<file path="src/rtl/boot_pkg.sv">
// Shared types for the instruction-memory boot loader.
// BOOT_CHECKSUM_EN adds the trailing checksum state.
package boot_pkg;
   localparam int LEN_W          = 16;
   localparam int BYTES_PER_WORD = 4;

   typedef enum logic [2:0] {
      LEN_LO,
      LEN_HI,
      DATA,
      FLUSH,
`ifdef BOOT_CHECKSUM_EN
      CHK,
`endif
      DONE,
      ERR
   } state_t;
endpackage

</file>
<file path="src/rtl/byte_packer.sv">
// Packs four stream bytes into a little-endian 32-bit word.
// Pulses o_word_valid on the byte that completes a word.
module byte_packer
   import boot_pkg::*;
(
   input  logic        clk,
   input  logic        rst,
   input  logic        i_clear,
   input  logic        i_take,
   input  logic [7:0]  i_byte,
   output logic        o_word_valid,
   output logic [31:0] o_word
);
   logic [1:0]  r_idx;
   logic [23:0] r_acc;

   always_ff @(posedge clk or negedge rst) begin
      if (!rst) begin
         r_idx <= '0;
         r_acc <= '0;
      end else if (i_clear) begin
         r_idx <= '0;
         r_acc <= '0;
      end else if (i_take) begin
         r_idx <= r_idx + 2'd1;
         r_acc <= {i_byte, r_acc[23:8]};
      end
   end

   // Earlier bytes sit in the low lanes; the closing byte lands in [31:24]
   assign o_word_valid = i_take && (r_idx == 2'(BYTES_PER_WORD - 1));
   assign o_word       = {i_byte, r_acc};
endmodule

</file>
<file path="src/rtl/imem_boot_loader.sv">
// Streams a length-prefixed image into instruction memory, then releases the core.
// BOOT_CHECKSUM_EN appends an XOR checksum byte that must match.
module imem_boot_loader
   import boot_pkg::*;
#(
   parameter int ADDR_W = 8
) (
   input  logic              clk,
   input  logic              rst,
   input  logic              in_valid,
   input  logic [7:0]        in_data,
   output logic              in_ready,
   output logic              imem_we,
   output logic [ADDR_W-1:0] imem_addr,
   output logic [31:0]       imem_wdata,
   output logic              cpu_rst,
   output logic              done,
   output logic              err,
   output logic [ADDR_W:0]   words_loaded
);
   state_t            r_state;
   state_t            w_next;
   logic [7:0]        r_len_lo;
   logic [ADDR_W:0]   r_len;
   logic [ADDR_W:0]   r_wl;
   logic              r_we;
   logic [ADDR_W-1:0] r_addr;
   logic [31:0]       r_wdata;
   logic              w_rdy;
   logic              w_take;
   logic [LEN_W-1:0]  w_n;
   logic              w_too_big;
   logic              w_word;
   logic [31:0]       w_word_d;
   logic              w_last;
`ifdef BOOT_CHECKSUM_EN
   logic [7:0]        r_sum;
`endif

   assign w_take    = in_valid && in_ready;
   assign w_n       = {in_data, r_len_lo};
   assign w_too_big = 32'(w_n) > (32'd1 << ADDR_W);
   assign w_last    = (r_wl + (ADDR_W+1)'(1)) == r_len;

   byte_packer u_pack (
      .clk          (clk),
      .rst          (rst),
      .i_clear      (r_state != DATA),
      .i_take       (w_take && (r_state == DATA)),
      .i_byte       (in_data),
      .o_word_valid (w_word),
      .o_word       (w_word_d)
   );

   always_comb begin
      w_next = r_state;
      w_rdy  = 1'b0;
      unique case (r_state)
         LEN_LO: begin
            w_rdy = 1'b1;
            if (w_take) w_next = LEN_HI;
         end
         LEN_HI: begin
            w_rdy = 1'b1;
            if (w_take) begin
               if (w_too_big)
                  w_next = ERR;
               else if (w_n == '0)
`ifdef BOOT_CHECKSUM_EN
                  w_next = CHK;
`else
                  w_next = DONE;
`endif
               else
                  w_next = DATA;
            end
         end
         DATA: begin
            w_rdy = 1'b1;
            if (w_word && w_last) w_next = FLUSH;
         end
         // Last strobe in flight; hold input off until it lands
         FLUSH: begin
`ifdef BOOT_CHECKSUM_EN
            w_next = CHK;
`else
            w_next = DONE;
`endif
         end
`ifdef BOOT_CHECKSUM_EN
         CHK: begin
            w_rdy = 1'b1;
            if (w_take) w_next = (in_data == r_sum) ? DONE : ERR;
         end
`endif
         DONE:    w_next = DONE;
         ERR:     w_next = ERR;
         default: w_next = ERR;
      endcase
   end

   always_ff @(posedge clk or negedge rst) begin
      if (!rst) begin
         r_state  <= LEN_LO;
         r_len_lo <= '0;
         r_len    <= '0;
         r_wl     <= '0;
         r_we     <= 1'b0;
         r_addr   <= '0;
         r_wdata  <= '0;
      end else begin
         r_state <= w_next;
         r_we    <= w_word;
         if (w_take && r_state == LEN_LO) r_len_lo <= in_data;
         if (w_take && r_state == LEN_HI) r_len <= w_n[ADDR_W:0];
         if (w_word) begin
            r_addr  <= r_wl[ADDR_W-1:0];
            r_wdata <= w_word_d;
            r_wl    <= r_wl + (ADDR_W+1)'(1);
         end
      end
   end

`ifdef BOOT_CHECKSUM_EN
   always_ff @(posedge clk or negedge rst) begin
      if (!rst)
         r_sum <= '0;
      else if (w_take && (r_state == LEN_LO || r_state == LEN_HI ||
                          r_state == DATA))
         r_sum <= r_sum ^ in_data;
   end
`endif

   assign in_ready     = w_rdy && rst;
   assign imem_we      = r_we;
   assign imem_addr    = r_addr;
   assign imem_wdata   = r_wdata;
   assign done         = r_state == DONE;
   assign err          = r_state == ERR;
   assign cpu_rst      = r_state != DONE;
   assign words_loaded = r_wl;
endmodule

</file>
<file path="config.mk">
export PLATFORM = ihp-sg13g2
export DESIGN_NAME = imem_boot_loader
export DESIGN_NICKNAME = d
export VERILOG_FILES = /design/src/rtl/boot_pkg.sv /design/src/rtl/byte_packer.sv /design/src/rtl/imem_boot_loader.sv
export SDC_FILE = /design/constraint.sdc
export NUM_CORES = 1
export LEC_CHECK = 0
export BUFFER_PORTS_ARGS = -buffer_cell sg13g2_buf_2
export CORE_UTILIZATION = 57
export DETAILED_ROUTE_END_ITERATION = 8
export MAX_ROUTING_LAYER = Metal4
export PLACE_DENSITY_LB_ADDON = 0.08
export SLEW_MARGIN = 40
export SYNTH_ARGS = -nofsm -noshare
export SYNTH_HDL_FRONTEND = slang
export SYNTH_HIERARCHICAL = 1
export SYNTH_SLANG_ARGS = --single-unit
export TNS_END_PERCENT = 1
</file>
<file path="constraint.sdc">
create_clock -name clk -period 2.2 [get_ports clk]
set_input_delay 0 -clock clk [delete_from_list [all_inputs] [get_ports clk]]
set_output_delay 0 -clock clk [all_outputs]
set_load 0.01 [all_outputs]
</file>
==> metrics <==
clock tree sinks 96; status complete, but fails checks; GPL Wtd Cong 0.613; num rows 30; Critical Path Most Common Cell buf_1; Port Buffers 64; count of final setup violators 0; Period minus WS final 1540 ps; Clk Latency, worst-skew pair 330 ps; Metal2 WL 6040 microns; critical path required time 2420 ps; dpl ws 656 ps; worst rel slew slack 0.859; Worst path slowest cell buf_1; Vias/cell 5.98; final hold vios 0; CP peak stage delay 260 ps; Arr. time, crit path 1760 ps; Seq/Total Area, Yosys 0.595; die width 153 microns; All-Layer GR Usage 0.101; pins over their fanout limit 1; top_reg_cell synth dfrbpq_1; initial antenna violation count 0; Slew @ Worst Pin 353 ps; endpoint type of the worst setup path flop; I/O pin total 65; Max Buffers Root-to-Sink 2; # nets final 462; drt total wl 11,800 microns; Die H 153 microns; mapped cell area 7900 sq um; max cap viols 0; Num CTS Buffers 17; unique cell type count in the Yosys netlist 31; Area growth, synth to finish 12.3%; CTS tree done; residual DRC count 0; Setup crit start kind flop; routed vias 2,686; top sig layer Metal4; max-slew violations 0; HP Class in -> async; Detailed Place HPWL 8930 microns; flip-flop and latch area 4700 sq um; setup TNS 0 ps; failing checks fanout limit; initial DRC count 103; DR WL/cell 26.4 microns; most frequent cells in the layout dfrbpq_1 (96), buf_2 (65), mux2_1 (58), nand2_1 (35), buf_1 (34); Final ANT Viol Nets 0; Power Dens Cells 379 nW/um^2; initial core utilization 0.595; H-tree levels 4; WL Metal4 51 microns; Tap Cells 0; Post-Layout Cell Count 449; pin count of the biggest net entering global routing 17; part of the cycle the worst path needs 0.699; WS Path Type reg -> reg; Root Driver buf_4; total placed cells including tap cells 422; synth warn 4; RSZ-0062 raised after global routing false; gr ovfl total 0; Worst-path clk slew 40 ps; FMAX 0.650 GHz; Antenna Cells 0; postcts setup bufs 0; Post-Route Skew 4.47 ps; routed length on Metal3 5750 microns; peak supply drop 5.03 mV; share of cells above drive strength 1 0.243; total chip power 0.00336 W; final setup margin 663 ps; Post-Synthesis Net Count 359; crit-path cells nand3b_1, nor3_1, and3_1, buf_1, buf_1, mux2_1; synthesized flop and latch total 96; crit path max fanout 8; first-pass GRT wire length 19,400 microns; Mapped Cells 348; Pleak 333 nW; drt first pass iters 4; commonest non-fill, non-tap cell in the layout dfrbpq_1; vias in the first global route 2,981; fillers 610; Core Box Area 13,300 sq um; Die Area 23,300 sq um; crit-path leading delay family simple AND/OR/NAND/NOR gates; Mean Syn Cell Area 22.7 sq um; multi-input logic area 2740 sq um; Crit path buffers/inverters 2
cell families after synthesis:
logic type             share of synthesized area
multiplexers                               0.136
AND/OR/NAND/NOR                            0.119
flip-flops                                 0.595
buffers and inverters                     0.0572
AO/OA/AOI/OAI                             0.0590
XOR/XNOR                                  0.0331
worst paths after layout:
check | from | to | slack, ps | cells past startpoint
worst max-delay path | r_state[2] | imem_wdata[21] | 660 | 6
worst min-delay path | rst | r_len_lo[3] | 260 | 2
worst max register to register | r_state[2] | imem_wdata[21] | 660 | 6
worst min register to register | imem_addr[0] | imem_addr[0] | 290 | 2
max in group asynchronous | rst | imem_wdata[5] | 810 | 7
min in group clk | in_data[5] | u_pack/r_acc[21] | 270 | 4
where the power goes:
| group | total (W) | internal, W | switching [W] |
|---|---|---|---|
| clock | 0.000946 | 0.000548 | 0.000397 |
| combinational | 0.0000597 | 0.0000235 | 0.0000361 |
| sequential | 0.00236 | 0.00235 | 0.00000309 |
metrics by stage:
stage / utilization / hold WS (ps) / cell area (sq um)
floorplan: - / 69.4 / 7900
detailed placement: 0.626 / 213 / 8320
global route: 0.668 / 241 / 8870
CTS: 0.668 / 242 / 8870
finish: 0.668 / 265 / 8870
global placement: 0.626 / 215 / 8320
metal layers:
layer | vias to the layer above | track usage
Metal5 | - | -
Metal4 | 0 | 0
Metal3 | 14 | 0.125
Metal2 | 1216 | 0.172
Metal1 | 1456 | -
flip-flops by register name, summed over array words and instances, names as in the netlist:
register and flops:
words_loaded 9, r_len 9, u_pack/r_idx 2, r_len_lo 8
r_state 3, imem_wdata 32, imem_addr 8, u_pack/r_acc 24
imem_we 1
synth_stat cells, types with 4 or more instances:
cell type,count,area [sq um]
dfrbpq_1,96,4700
mux2_1,58,1050
nand2_1,35,254
nand2b_1,26,236
a21oi_2,24,348
xnor2_1,15,218
buf_1,12,87.1
nand3_1,8,72.6
nor2b_1,8,72.6
inv_1,6,32.7
nor2_1,6,43.5
nor3_1,6,54.4
o21ai_1,6,54.4
and2_1,5,45.4
buf_16,4,181
buf_8,4,94.3
nand4_1,4,43.5
timing repair:
action / 4_1_cts / 5_1_grt
hold endpoints to repair: 31 / 0
hold buffers: 10 / 0
resized for setup: 0 / 0
area by class of cell:
class | count | area share
Clock buffer | 17 | 0.0442
Inverter | 6 | 0.00368
Multi-Input combinational cell | 221 | 0.309
Sequential cell | 96 | 0.530
Timing Repair Buffer | 109 | 0.113
No activity file was read; power rests on OpenSTA's default activity.
